## src/rtl/rr_decode_arbiter.sv

```systemverilog
// rr_decode_arbiter
//   Round-robin arbiter that hands one 8-way decoded resource to one of 8
//   requesters at a time. The winner's index is registered as a 3-bit select
//   and mirrored as a one-hot grant for the downstream decode/enable logic.
//
// Parameters
//   HOLD_MAX  maximum grant tenure in cycles; 0 = unlimited
//   CW        tenure counter width, 2**CW > HOLD_MAX
//
// Ports
//   clk        rising-edge clock
//   rst        synchronous active-high reset
//   lock       (ARB_LOCK_EN only) suppresses tenure-expiry release while high
//   req[7:0]   request vector, bit i held by requester i until done
//   gnt[7:0]   registered one-hot grant, zero when idle
//   gnt_valid  high while a grant is active (OR of gnt)
//   sel[2:0]   index of current owner; holds last owner when idle
//   timeout    one-cycle pulse when a tenure ended by HOLD_MAX expiry
//
// Optional feature macro: ARB_LOCK_EN (adds the lock input).
module rr_decode_arbiter #(
    parameter int unsigned HOLD_MAX = 16,
    parameter int unsigned CW       = 5
) (
    input  logic       clk,
    input  logic       rst,
`ifdef ARB_LOCK_EN
    input  logic       lock,
`endif
    input  logic [7:0] req,
    output logic [7:0] gnt,
    output logic       gnt_valid,
    output logic [2:0] sel,
    output logic       timeout
);

    typedef enum logic {IDLE = 1'b0, BUSY = 1'b1} state_t;

    localparam logic [CW-1:0] HOLD_C  = CW'(HOLD_MAX);
    localparam logic [CW-1:0] CNT_MAX = '1;

    state_t        state_q, state_d;
    logic [7:0]    gnt_q, gnt_d;
    logic [2:0]    sel_q, sel_d;
    logic [2:0]    ptr_q, ptr_d;
    logic [CW-1:0] tenure_q, tenure_d;
    logic          timeout_q, timeout_d;

    logic          found;
    logic [2:0]    win;
    logic [2:0]    idx;
    logic          lock_hold;
    logic          hold_expire;
    logic          rel_a;
    logic          rel_b;

`ifdef ARB_LOCK_EN
    assign lock_hold = lock;
`else
    assign lock_hold = 1'b0;
`endif

    // First set request scanning upward from ptr; 3-bit index wraps 7 -> 0.
    always_comb begin
        found = 1'b0;
        win   = ptr_q;
        idx   = ptr_q;
        for (int i = 0; i < 8; i++) begin
            idx = ptr_q + 3'(i);
            if (!found && req[idx]) begin
                found = 1'b1;
                win   = idx;
            end
        end
    end

    assign hold_expire = (HOLD_MAX != 0) && (tenure_q == HOLD_C);
    assign rel_a       = !req[sel_q];
    assign rel_b       = hold_expire && !lock_hold;

    always_comb begin
        state_d   = state_q;
        gnt_d     = gnt_q;
        sel_d     = sel_q;
        ptr_d     = ptr_q;
        tenure_d  = tenure_q;
        timeout_d = 1'b0;
        case (state_q)
            IDLE: begin
                if (found) begin
                    state_d  = BUSY;
                    sel_d    = win;
                    gnt_d    = 8'd1 << win;
                    tenure_d = CW'(1);
                end
            end
            BUSY: begin
                if (rel_a || rel_b) begin
                    state_d   = IDLE;
                    gnt_d     = 8'd0;
                    ptr_d     = sel_q + 3'd1;
                    tenure_d  = '0;
                    // Owner dropping its request wins over a coincident expiry.
                    timeout_d = !rel_a;
                end else if (tenure_q != CNT_MAX && !hold_expire) begin
                    // Saturate: at CNT_MAX when unlimited, at HOLD_MAX when locked.
                    tenure_d = tenure_q + CW'(1);
                end
            end
            default: state_d = IDLE;
        endcase
    end

    always_ff @(posedge clk) begin
        if (rst) begin
            state_q   <= IDLE;
            gnt_q     <= 8'd0;
            sel_q     <= 3'd0;
            ptr_q     <= 3'd0;
            tenure_q  <= '0;
            timeout_q <= 1'b0;
        end else begin
            state_q   <= state_d;
            gnt_q     <= gnt_d;
            sel_q     <= sel_d;
            ptr_q     <= ptr_d;
            tenure_q  <= tenure_d;
            timeout_q <= timeout_d;
        end
    end

    assign gnt       = gnt_q;
    assign gnt_valid = |gnt_q;
    assign sel       = sel_q;
    assign timeout   = timeout_q;

endmodule

```

## config.mk

```make
export PLATFORM = ihp-sg13g2
export DESIGN_NAME = rr_decode_arbiter
export DESIGN_NICKNAME = d
export VERILOG_FILES = /design/src/rtl/rr_decode_arbiter.sv
export SDC_FILE = /design/constraint.sdc
export NUM_CORES = 1
export LEC_CHECK = 0
export BUFFER_PORTS_ARGS = -buffer_cell sg13g2_buf_4
export CORE_MARGIN = 20
export CORE_UTILIZATION = 40
export DETAILED_ROUTE_END_ITERATION = 12
export HOLD_SLACK_MARGIN = 0.03
export SETUP_SLACK_MARGIN = 0.15
export SLEW_MARGIN = 20
export SYNTH_ARGS = -nofsm -noshare
export SYNTH_HDL_FRONTEND = slang
export SYNTH_SLANG_ARGS = --single-unit
```

## constraint.sdc

```tcl
create_clock -name clk -period 2.15 [get_ports clk]
set_input_delay 0.3225 -clock clk [delete_from_list [all_inputs] [get_ports clk]]
set_output_delay 0.3225 -clock clk [all_outputs]
set_load 0.005 [all_outputs]
```

# Word level (Yosys, flattened, before mapping)

Index checks and enable logic that the tools add are counted.

Bits in registers: 21
Output and inout bits: 13
Logic and storage cells: 99

Add/subtract/negate cells: 9
Magnitude comparators: 9
Eq/ne operators: 5
Shifts and indexed selects: 1
Mux-type cells: 43
Bitwise gates (word level): 2
Reductions and logical operators: 24

Operators by type and width:

| kind                | count |
|---|---|
| $lt 3x4->1 const B  | 9 |
| $bmux 1 s3          | 9 |
| $mux 3              | 7 |
| $mux 1              | 19 |
| $mux 8              | 2 |
| $pmux 8 s2          | 1 |
| $mux 5              | 3 |
| $add 3x3->3 const B | 4 |
| $pmux 5 s2          | 1 |
| $logic_not 1->1     | 9 |
| $logic_and 1x1->1   | 8 |
| $reduce_and 2->1    | 4 |
| $reduce_or 8->1     | 1 |
| $shl 1x3->8 const A | 1 |
| $add 3x1->3 const B | 2 |
| $add 3x2->3 const B | 2 |
| $add 5x1->5 const B | 1 |
| $eq 5x5->1 const B  | 1 |
| $ne 5x5->1 const B  | 1 |
| $ne 3x1->1 const B  | 1 |
| $reduce_or 3->1     | 1 |
| $ne 2x1->1 const B  | 1 |
| $ne 2x2->1 const B  | 1 |
| $not 1->1           | 2 |
| 2 further kinds     | 2 |

# Logic depth before layout (Yosys ltp)

Gate-level depths: netlist of the first run.

Word-level depth: 27
Gate-level depth with buffers: 12

# Worst setup path after synthesis of the first run

No wires, ideal clock.

Kind: in2reg
Start point: input req[4]
End point: register gnt_q[0], in the netlist gnt[0]
Arrival: 1.618 ns
Data required time: 2.022 ns
Setup slack: 0.404 ns
Cell stages on the path: 10
Cells stage by stage: buf_1 -> mux2_2 -> mux4_1 -> a221oi_1 -> and3_1 -> a21o_1 -> buf_4 -> nor2_1 -> o21ai_1 -> o21ai_1

Cells in the longest elaborated chain, start to end: 27
Elaborated cells on any way between the ends: 55
Those cells by class: eq/ne: 2; shift: 1; mux: 35; reduce/logical: 17

Ends and longest elaborated chain:

| item                         | line | source |
|---|---|---|
| start: declaration           | 30   | `input logic [7:0] req,` |
| $bmux 1 s3                   | 70   | `if (!found && req[idx]) begin` |
| $mux 1 (not written as such) | 70   |  |
| $mux 1                       | 70   |  |
| $logic_not 1->1              | 70   |  |
| $logic_and 1x1->1            | 70   |  |
| $mux 1                       | 70   |  |
| $logic_not 1->1              | 70   |  |
| $logic_and 1x1->1            | 70   |  |
| (+11 left out)               | --   |  |
| $logic_and 1x1->1            | 70   |  |
| $mux 1                       | 70   |  |
| $logic_not 1->1              | 70   |  |
| $logic_and 1x1->1            | 70   |  |
| $mux 3                       | 70   |  |
| $shl 1x3->8                  | 93   | `gnt_d = 8'd1 << win;` |
| $mux 8                       | 90   | `if (found) begin` |
| $pmux 8 s2                   | 88   | `case (state_q)` |
| end signal: assignment       | 124  | `gnt_q <= gnt_d;` |
| end: declaration             | 43   | `logic [7:0] gnt_q, gnt_d;` |

Parallel ways exist; a longest one is shown, timed or not. The select of a mux whose other input is x is not followed.
A chain may end at the register's enable or synchronous reset.

# Worst setup path in the final report of the first run

Start point: register ptr_q[1]
End point: register gnt_q[5], in the netlist gnt[5]

Cells in the longest elaborated chain, start to end: 27
Elaborated cells on any way between the ends: 57
Those cells by class: add/sub: 7; eq/ne: 1; shift: 1; mux: 33; reduce/logical: 15

Ends and longest elaborated chain:

| item                                                                 | line | source |
|---|---|---|
| start: declaration                                                   | 45   | `logic [2:0] ptr_q, ptr_d;` |
| start signal: assignment                                             | 126  | `ptr_q <= ptr_d;` |
| parallel branches: the longest is 27 deep, another holds $add 3x1->3 | --   |  |

Parallel ways; which one is timed is not known. The select of a mux whose other input is x is not followed.

==> impl_metrics.toml, run 1 <==
[global_route]
grt_pass1_vias = 2194
grt_use_total_pct = 6.07
antenna_found_initial = 0
gr-total-overflow = 0
grt_max_degree = 9
grt_pass1_wl_um = 13600

[placed_design]
place_congestion = 0.472
port_buffers = 22
dpl.hpwl_um = 6690

[synth]
syn_area_um2 = 3960
synth_top_area_share_pct = 26.0
synth.area.top_cells = "dfrbpq_1 (26%), mux4_1 (8.7%), o21ai_1 (6.6%)"
seq_area_frac_synth_pct = 26.0
yosys.area.top_type = "dfrbpq_1"
postSynthAreaPerCell_um2 = 14.0
ys_ff_latch = 21
synth_cell_types = 35
syn_inst = 283
ys_warn_count = 1

[drt]
wire_per_inst_um = 24.4
vias = 2260
postRouteAntennaNets = 0
drt-initial-drc-count = 148
firstDrtPassIters = 4
vias_per_cell = 6.53
wirelength_metal2_um = 4550
wirelength_um = 8430
wl_metal3_um = 3730
wl_metal4_um = 152
drc = 0

[cts]
clk_path_buf_depth = 2
root_buffer = "buf_4"
cts_buffers = 5
htree_levels = 2
clock_sinks = 21
clkLatencyLatePin_ns = 0.20
cts_tree = "done"
clk_pin_slew_ns = 0.05

[die]
ios = 23
start_util_pct = 42.2
fp.coreArea_um2 = 9390
die-area_um2 = 19500
core.rowCount = 25
die_w_um = 140
fp.dieH_um = 140
tap_cells = 0

[sta]
rsz0062_at_grt = "no"
fin_setup_tns_ns = 0
timing.fmax_mhz = 531
final_max_slew_viol_count = 0
max_slew_margin_pct = 85.9
clock_skew_ns = 0.00657
finalHoldViolCount = 0
timing.final.crit_share_pct = 87.7
drv_fanout = 0
fin_crit_ns = 1.88
setup_viol = 0
worst_pin_slew_ns = 0.354

[finish]
final-seq-area_um2 = 1030
layout_commonest_cell = "nand2_1"
drive_gt1_share_pct = 11.8
diodes = 0
fillers = 564
mostFrequentLayoutCells = "nand2_1 (31), o21ai_1 (29), buf_4 (27), a21oi_1 (25), buf_1 (23)"
multiInputGateArea_um2 = 2640
layout.nets = 355
area_growth_syn_to_layout_pct = 14.8

[setup_path]
path_class = "reg2reg"
worstPathArrival_ns = 1.94
start_kind = "flip-flop"
worstPathMaxFanout = 8
worst_setup_path_end_kind = "flip-flop"
crit_required_ns = 2.21

[power_and_ir_drop]
powerDensity_nw_per_um2 = 485
leakagePower_nw = 326
peakVddDrop_mv = 5.32
fin_total_pwr_mw = 2.21

[min_path]
hold_class = "in2reg"

[job]
drv_cap = 0

[outcome]
status = "completed"
==> kinds of logic (layout without fill, tap and decap cells) <==
logic type / after synthesis / after routing / synth area share [%]
compound gates: 78 / 78 / 19.9
mux: 21 / 21 / 14.2
other cells: 1 / 21 / 0.183
xor+xnor: 8 / 8 / 2.93
buf+inv: 31 / 74 / 7.51
simple gates: 123 / 123 / 29.3
flops: 21 / 21 / 26.0
==> what timing repair did <==
action | 4_1_cts | 5_1_grt
pin swaps | 1 | 2
setup buffers | 1 | 3
hold buffers | 0 | 0
endpoints found under the setup margin | 11 | 16
gates resized for setup | 2 | 5
==> layout make-up <==
type | count | share of cell area [%]
repair buffers | 52 | 12.4
flip-flops and latches | 21 | 22.7
clock inverters | 3 | 0.359
multi-input cells | 230 | 58.0
clock buffers | 5 | 1.60
tie cells | 21 | 3.35
inverters | 14 | 1.68
==> worst max-delay path, stage by stage, from the launching register on <==
cell      delay [ns]
dfrbpq_2        0.24
buf_1           0.14
mux4_1          0.31
and2_1          0.11
nor4_2          0.22
and3_1          0.22
a22oi_1         0.12
or4_1           0.25
o21ai_1         0.12
==> final timing paths <==
kind / slack, ns / to / startpoint / cells after the start
min: 0.28 / tenure_q[4] / rst / 2
min reg2reg: 0.30 / gnt[4] / gnt[4] / 2
max: 0.27 / gnt[5] / ptr_q[1] / 8
max reg2reg: 0.27 / gnt[5] / ptr_q[1] / 8
==> per-stage QoR <==
step                instances  util (%)  hold slack, ns  area [µm²]  setup WS [ns]
floorplan                 303         -           0.280        4110          0.404
global placement          334      46.8           0.292        4400          0.203
detailed placement        334      46.8           0.292        4400          0.148
CTS                       343      48.1           0.277        4520          0.166
global route              346      48.4           0.273        4550          0.149
finish                    346      48.4           0.279        4550          0.265
==> routing by layer <==
metal / vias to the layer above / part of all wire (%) / GRT usage (%)
Metal5: - / 0 / 0
Metal3: 46 / 44 / 9.17
Metal1: 1163 / - / -
Metal2: 1051 / 54 / 16.0
Metal4: 0 / 1.8 / 0
==> flip-flops by register name (all words and copies together) (netlist names) <==
register / flops
state_q: 1
timeout: 1
sel: 3
ptr_q: 3
tenure_q: 5
gnt: 8
==> power breakdown <==
| group | internal, mW | total (mW) | switching [mW] |
|---|---|---|---|
| registers | 0.652 | 0.734 | 0.0822 |
| logic | 0.607 | 1.29 | 0.682 |
| clock network | 0.0900 | 0.185 | 0.0949 |
| total | 1.35 | 2.21 | 0.859 |
==> cells in the mapped netlist, drive strengths merged <==
cell type  instances
a21o               9
a21oi             26
a221oi             6
a22oi              8
and2               8
and3               4
and4               3
buf               17
dfrbpq            21
inv               14
mux2              12
mux4               9
nand2             31
nand2b             3
nand3             11
nand3b            11
nand4              4
nor2              19
nor2b             10
nor3               6
nor4               5
o21ai             29
or2                1
or3                4
or4                3
tiehi              1
xnor2              7
xor2               1
No activity file was read; power rests on OpenSTA's default activity.
==> run 2, diff against run 1 <==
--- a/config.mk
+++ b/config.mk
@@ -5,11 +5,13 @@
 export SDC_FILE = /design/constraint.sdc
 export NUM_CORES = 1
 export LEC_CHECK = 0
+export ABC_AREA = 1
 export BUFFER_PORTS_ARGS = -buffer_cell sg13g2_buf_4
 export CORE_MARGIN = 20
 export CORE_UTILIZATION = 40
 export DETAILED_ROUTE_END_ITERATION = 12
 export HOLD_SLACK_MARGIN = 0.03
+export MAX_ROUTING_LAYER = Metal4
 export SETUP_SLACK_MARGIN = 0.15
 export SLEW_MARGIN = 20
 export SYNTH_ARGS = -nofsm -noshare
==> run 2 against run 1 <==
Die area fell by 13%. Design area fell by 9.3%. Synthesized cell count fell by 0.71%. Largest cell class unchanged. Core utilization rose by 4.7 points. Non-clock buffer count rose by 17. First-iteration DRC count fell by 29%. Sequential share of layout area rose by 2.4 points. Clock-buffer cell count did not move.
==> impl_metrics.toml, run 2 <==
[setup_path]
worst_setup_path_end_kind = "flip-flop"
worstPathCellList = "buf_1 > xnor2_1 > nand2_1 > nand2_2 > nor2_2 > nor2_2 > nand3_1 > buf_2 > nor3_2 > nand3_1 > nand2_2 > nand2_2 > nand3_1 > nand3_1 > nor2_2 > nor2b_1 > nor2b_1"
reg2regPathDepth = 17
start_kind = "flip-flop"
cpMaxStageDelayCell = "dfrbpq_2"
r2r_slack_ns = 0.11
worstPathMaxFanout = 6
crit_path_max_incr_delay_ns = 0.23
path_class = "reg2reg"
crit-reg2reg-launch = "ptr_q[0]"
worstPathArrival_ns = 2.11
worstReg2RegEnd = "gnt[7]"
crit_required_ns = 2.22
cp_common_cell = "nand3_1"

[cts]
clk_pin_slew_ns = 0.04
clock_sinks = 21
clkLatencyLatePin_ns = 0.19
clk_path_buf_depth = 2
root_buffer = "buf_4"
cts_buffers = 5
cts_tree = "done"
htree_levels = 2

[drt]
firstDrtPassIters = 4
wirelength_um = 6980
drc = 0
vias = 2062
postRouteAntennaNets = 0
wire_per_inst_um = 18.7
drt-initial-drc-count = 105
vias_per_cell = 5.53

[global_route]
grt_pass1_wl_um = 10600
gr-total-overflow = 0
antenna_found_initial = 0
grt_use_total_pct = 7.45
grt_pass1_vias = 1892
grt_max_degree = 9

[die]
core.rowCount = 23
tap_cells = 0
fp.coreArea_um2 = 7760
die_w_um = 130
fp.dieH_um = 130
start_util_pct = 41.6
ios = 23
die-area_um2 = 16800

[placed_design]
dpl.cell_count = 326
port_buffers = 22
dpl.hpwl_um = 5150
place_congestion = 0.615

[sta]
worst_pin_slew_ns = 0.292
finalHoldViolCount = 0
timing.final.crit_share_pct = 94.9
hold_ws_ns = 0.287
drv_fanout = 0
max_slew_margin_pct = 88.4
final_max_slew_viol_count = 0
rsz0062_at_grt = "yes"
fin_crit_ns = 2.04
clock_skew_ns = 0.00102
timing.fmax_mhz = 490
setup_viol = 0

[finish]
area_growth_syn_to_layout_pct = 28.0
drive_gt1_share_pct = 17.4
diodes = 0
layout.nets = 382
post_layout_nonfiller_instances = 373
fillers = 485
layout_commonest_cell = "nand2_1"
mostFrequentLayoutCells = "nand2_1 (69), buf_1 (41), inv_1 (32), nor2_1 (29)"
largest_register_ffs = 8

[power_and_ir_drop]
peakVddDrop_mv = 3.77
leakagePower_nw = 242
powerDensity_nw_per_um2 = 605

[synth]
syn_area_um2 = 3230
postSynthAreaPerCell_um2 = 11.5
synth_ff_type = "dfrbpq_1"
syn_inst = 281
ys_warn_count = 1
synthTopCellsByCount = "nand2_1 (78), nor2_1 (33), inv_1 (30), nand3_1 (28)"
yosysMostFrequentCell = "nand2_1"
synth_top_area_share_pct = 31.9
seq_area_frac_synth_pct = 31.9
synth.area.top_cells = "dfrbpq_1 (32%), nand2_1 (18%), nand3_1 (7.9%)"
ys_ff_latch = 21
synth_cell_types = 27
yosys.area.top_type = "dfrbpq_1"

[job]
drv_cap = 0

[min_path]
hold_end = "sel[2]"
hold_class = "in2reg"
min_from = "rst"
hold_path_depth = 2

[outcome]
status = "completed"
-- run 2: power breakdown --
group	internal [mW]	switching [mW]
combinational	0.673	0.916
clock	0.0899	0.0901
sequential	0.659	0.0692
-- run 2: routing by layer --
| layer | wire length [µm] | GRT usage (%) | vias up |
|---|---|---|---|
| Metal1 | - | - | 1072 |
| Metal2 | 3690 | 14.5 | 918 |
| Metal4 | 514 | 0 | 0 |
| Metal5 | 0 | - | - |
| Metal3 | 2770 | 7.74 | 72 |
-- run 2: cell type report --
cell class                 instances  area, µm²  area share, %
clock buffer                       5       72.6           1.76
clock inverter                     3       16.3          0.396
inverter                          32        183           4.44
multi-input combinational        222       1950           47.2
sequential                        21       1030           25.1
tie                               21        152           3.69
timing repair buffer              69        720           17.5
-- run 2: repair_timing --
action                                  CTS  global route
hold buffers                              0             0
gates resized for setup                   4            21
endpoints found under the setup margin    5            10
endpoints found under the hold margin     0             0
pin swaps                                 3            25
gates cloned                              0             0
setup buffers                             3            36
-- run 2: how the worst max path moves through the flow --
| stage | cells after the start | slack (ns) | startpoint | to |
|---|---|---|---|---|
| after global routing | 17 | -0.03 | ptr_q[0] | gnt[3] |
| after CTS | 17 | 0.16 | ptr_q[1] | gnt[7] |
| final | 17 | 0.11 | ptr_q[0] | gnt[7] |
| after detailed placement | 18 | 0.07 | ptr_q[1] | gnt[0] |
| after global placement | 18 | 0.11 | ptr_q[1] | gnt[0] |
| after floorplan | 16 | 0.48 | ptr_q[1] | tenure_q[2] |
-- run 2: cell families after synthesis --
group / count (synthesis) / synth area share (%)
other: 1 / 0.225
AOI/OAI and AO/OA: 36 / 10.5
xor gates and xnor gates: 6 / 2.70
DFF: 21 / 31.9
buffers and inverters: 37 / 8.94
and+or+nand+nor: 180 / 45.8
-- run 2: critical path, delay by kind of cell, from the launching register on --
family | cells | cell delay (ns)
xor+xnor | 1 | 0.19
buf+inv | 2 | 0.20
flops | 1 | 0.23
simple gates | 14 | 1.28
-- run 2: through the flow --
| step | worst slack, ns | TNS (ns) | total power, mW | util, % | instance area (µm²) |
|---|---|---|---|---|---|
| 3_5_place_dp | 0.0750 | 0 | 1.99 | 47.0 | 3650 |
| 4_1_cts | 0.164 | 0 | 2.20 | 48.6 | 3770 |
| 2_1_floorplan | 0.481 | 0 | 1.68 | - | 3370 |
| 6_report | 0.109 | 0 | 2.50 | 53.2 | 4130 |
| 3_3_place_gp | 0.107 | 0 | 1.98 | 47.0 | 3650 |
| 5_1_grt | -0.0257 | -0.0675 | 2.71 | 53.2 | 4130 |
==> run 3, diff against run 2 <==
==> constraint.sdc (replaced) <==
create_clock -name clk -period 2.2 [get_ports clk]
set_input_delay 0.33 -clock clk [delete_from_list [all_inputs] [get_ports clk]]
set_output_delay 0.33 -clock clk [all_outputs]
set_load 0.005 [all_outputs]
==> run 3 against run 2 <==
Sequential cell count unchanged. First-iteration DRC count is 27% lower. Critical path depth is 2 higher. Final cell count fell by 4.3%. Worst setup slack improved by 0.17 ns. Combinational power fell by 10%. Clock skew increased by 0.0017 ns. Largest power group unchanged. Core utilization fell by 1.3 points.
==> impl_metrics.toml, run 3 (synthesized netlist as in run 2, its figures left out) <==
[drt]
postRouteAntennaNets = 0
wl_metal3_um = 2570
drc = 0
wire_per_inst_um = 18.3
firstDrtPassIters = 4
wirelength_um = 6550
vias = 1931
wirelength_metal2_um = 3740
wl_metal4_um = 241
vias_per_cell = 5.41
drt-initial-drc-count = 77

[setup_path]
start_kind = "flip-flop"
cp.buffers_inverters = 3
worst_setup_path_end_kind = "flip-flop"
worstPathCellList = "buf_8 > xor2_1 > buf_1 > nand2_1 > nand2_2 > nor2_1 > inv_1 > nand3_1 > nor2_2 > nand2_2 > nand2_1 > nand2_1 > nand2_1 > nor2_1 > nor2_2 > nand3_1 > nor2_1 > nor2b_1 > nor2b_1"
cp_common_cell = "nand2_1"
worstPathArrival_ns = 1.99
path_delay_family = "simple AND/OR/NAND/NOR gates"
path_class = "reg2reg"
worstPathMaxFanout = 5
cpMaxStageDelayCell = "dfrbpq_2"
crit_required_ns = 2.27
crit_path_max_incr_delay_ns = 0.22

[die]
fp.coreArea_um2 = 7760
fp.dieH_um = 130
core.rowCount = 23
start_util_pct = 41.6
die-area_um2 = 16800
tap_cells = 0
die_w_um = 130
ios = 23

[job]
drv_cap = 0

[power_and_ir_drop]
power_frac_clock_pct = 7.6
fin_total_pwr_mw = 2.31
powerDensity_nw_per_um2 = 575
p_switching_uw = 998
leakagePower_nw = 248
sequentialPowerShare_pct = 30.5
p_comb_share_pct = 61.9
sw_frac_of_total_pct = 43.1
peakVddDrop_mv = 6.80
p_int_mw = 1.32

[placed_design]
place_congestion = 0.613
port_buffers = 22
dpl.hpwl_um = 5000
place_area_um2 = 3650

[finish]
area_growth_syn_to_layout_pct = 24.8
diodes = 0
layout_commonest_cell = "nand2_1"
utilization_pct = 51.9
drive_gt1_share_pct = 19.3
largest_register_ffs = 8
finalInstanceArea_um2 = 4030
layout.nets = 366
mostFrequentLayoutCells = "nand2_1 (63), inv_1 (33), nand3_1 (28), nor2_1 (28)"

[sta]
setup_viol = 0
drv_fanout = 0
clock_skew_ns = 0.00269
final_max_slew_viol_count = 0
finalHoldViolCount = 0
rsz0062_at_grt = "yes"
hold_ws_ns = 0.293
max_slew_margin_pct = 87.9
timing.fmax_mhz = 520
fin_setup_tns_ns = 0
worst_pin_slew_ns = 0.304
timing.final.crit_share_pct = 87.4
fin_crit_ns = 1.92

[cts]
clk_pin_slew_ns = 0.04
cts_buffers = 5
clkLatencyLatePin_ns = 0.19
clock_sinks = 21
clk_path_buf_depth = 2
root_buffer = "buf_4"
htree_levels = 2
cts_tree = "done"

[outcome]
status = "completed"

[global_route]
grt_max_degree = 9
gr-total-overflow = 0
grt_pass1_wl_um = 10100
grt_use_total_pct = 7.17
antenna_found_initial = 0
grt_pass1_vias = 1828

[min_path]
hold_class = "in2reg"
==> run 3: layer usage <==
layer   global-route usage, %  share of wire [%]  vias to the layer above
Metal2                   13.8                 57                      848
Metal3                   7.55                 39                       42
Metal1                      -                  -                     1041
Metal4                      0                3.7                        0
Metal5                      -                  0                        -
==> run 3: through the flow <==
step           setup WS [ns]  std cells
2_1_floorplan          0.531        301
3_5_place_dp           0.177        326
3_3_place_gp           0.204        326
6_report               0.277        357
4_1_cts                0.155        335
5_1_grt               0.0771        357
==> run 3: what timing repair did <==
item | in CTS | in global routing
pin swaps | 0 | 24
endpoints found under the setup margin | 1 | 15
resized for setup | 0 | 29
setup buffers | 1 | 22
hold endpoints to repair | 0 | 0
hold buffers | 0 | 0
==> run 3: area by class of cell <==
type | instances | area, µm²
Clock buffer | 5 | 72.6
Clock inverter | 3 | 16.3
Fill cell | 484 | 3740
Inverter | 32 | 181
Multi-Input combinational cell | 222 | 1970
Sequential cell | 21 | 1030
Tie cell | 21 | 152
Timing Repair Buffer | 53 | 595
==> run 3: worst register-to-register path: stages, from the launching register on <==
cell and delay [ns]:
dfrbpq_2 0.22, buf_8 0.09, xor2_1 0.17, buf_1 0.13, nand2_1 0.07, nand2_2 0.05, nor2_1 0.05, inv_1 0.05
nand3_1 0.13, nor2_2 0.13, nand2_2 0.10, nand2_1 0.05, nand2_1 0.06, nand2_1 0.06, nor2_1 0.05, nor2_2 0.08
nand3_1 0.12, nor2_1 0.09, nor2b_1 0.05, nor2b_1 0.06
==> run 3: power by group through the flow <==
stage | Sequential [mW] | Combinational, mW | Clock [mW]
2_1_floorplan | 0.688 | 0.953 | 0
3_3_place_gp | 0.713 | 1.22 | 0
3_5_place_dp | 0.714 | 1.22 | 0
4_1_cts | 0.706 | 1.23 | 0.183
5_1_grt | 0.714 | 1.60 | 0.201
6_report | 0.705 | 1.43 | 0.177
==> run 3: path summary, 6_finish.rpt <==
kind               start     endpoint  slack (ns)  cells past startpoint
max reg2reg     ptr_q[1]       gnt[6]        0.28                     19
min reg2reg  tenure_q[3]  tenure_q[3]        0.30                      2
min                  rst      state_q        0.29                      2
max             ptr_q[1]       gnt[6]        0.28                     19
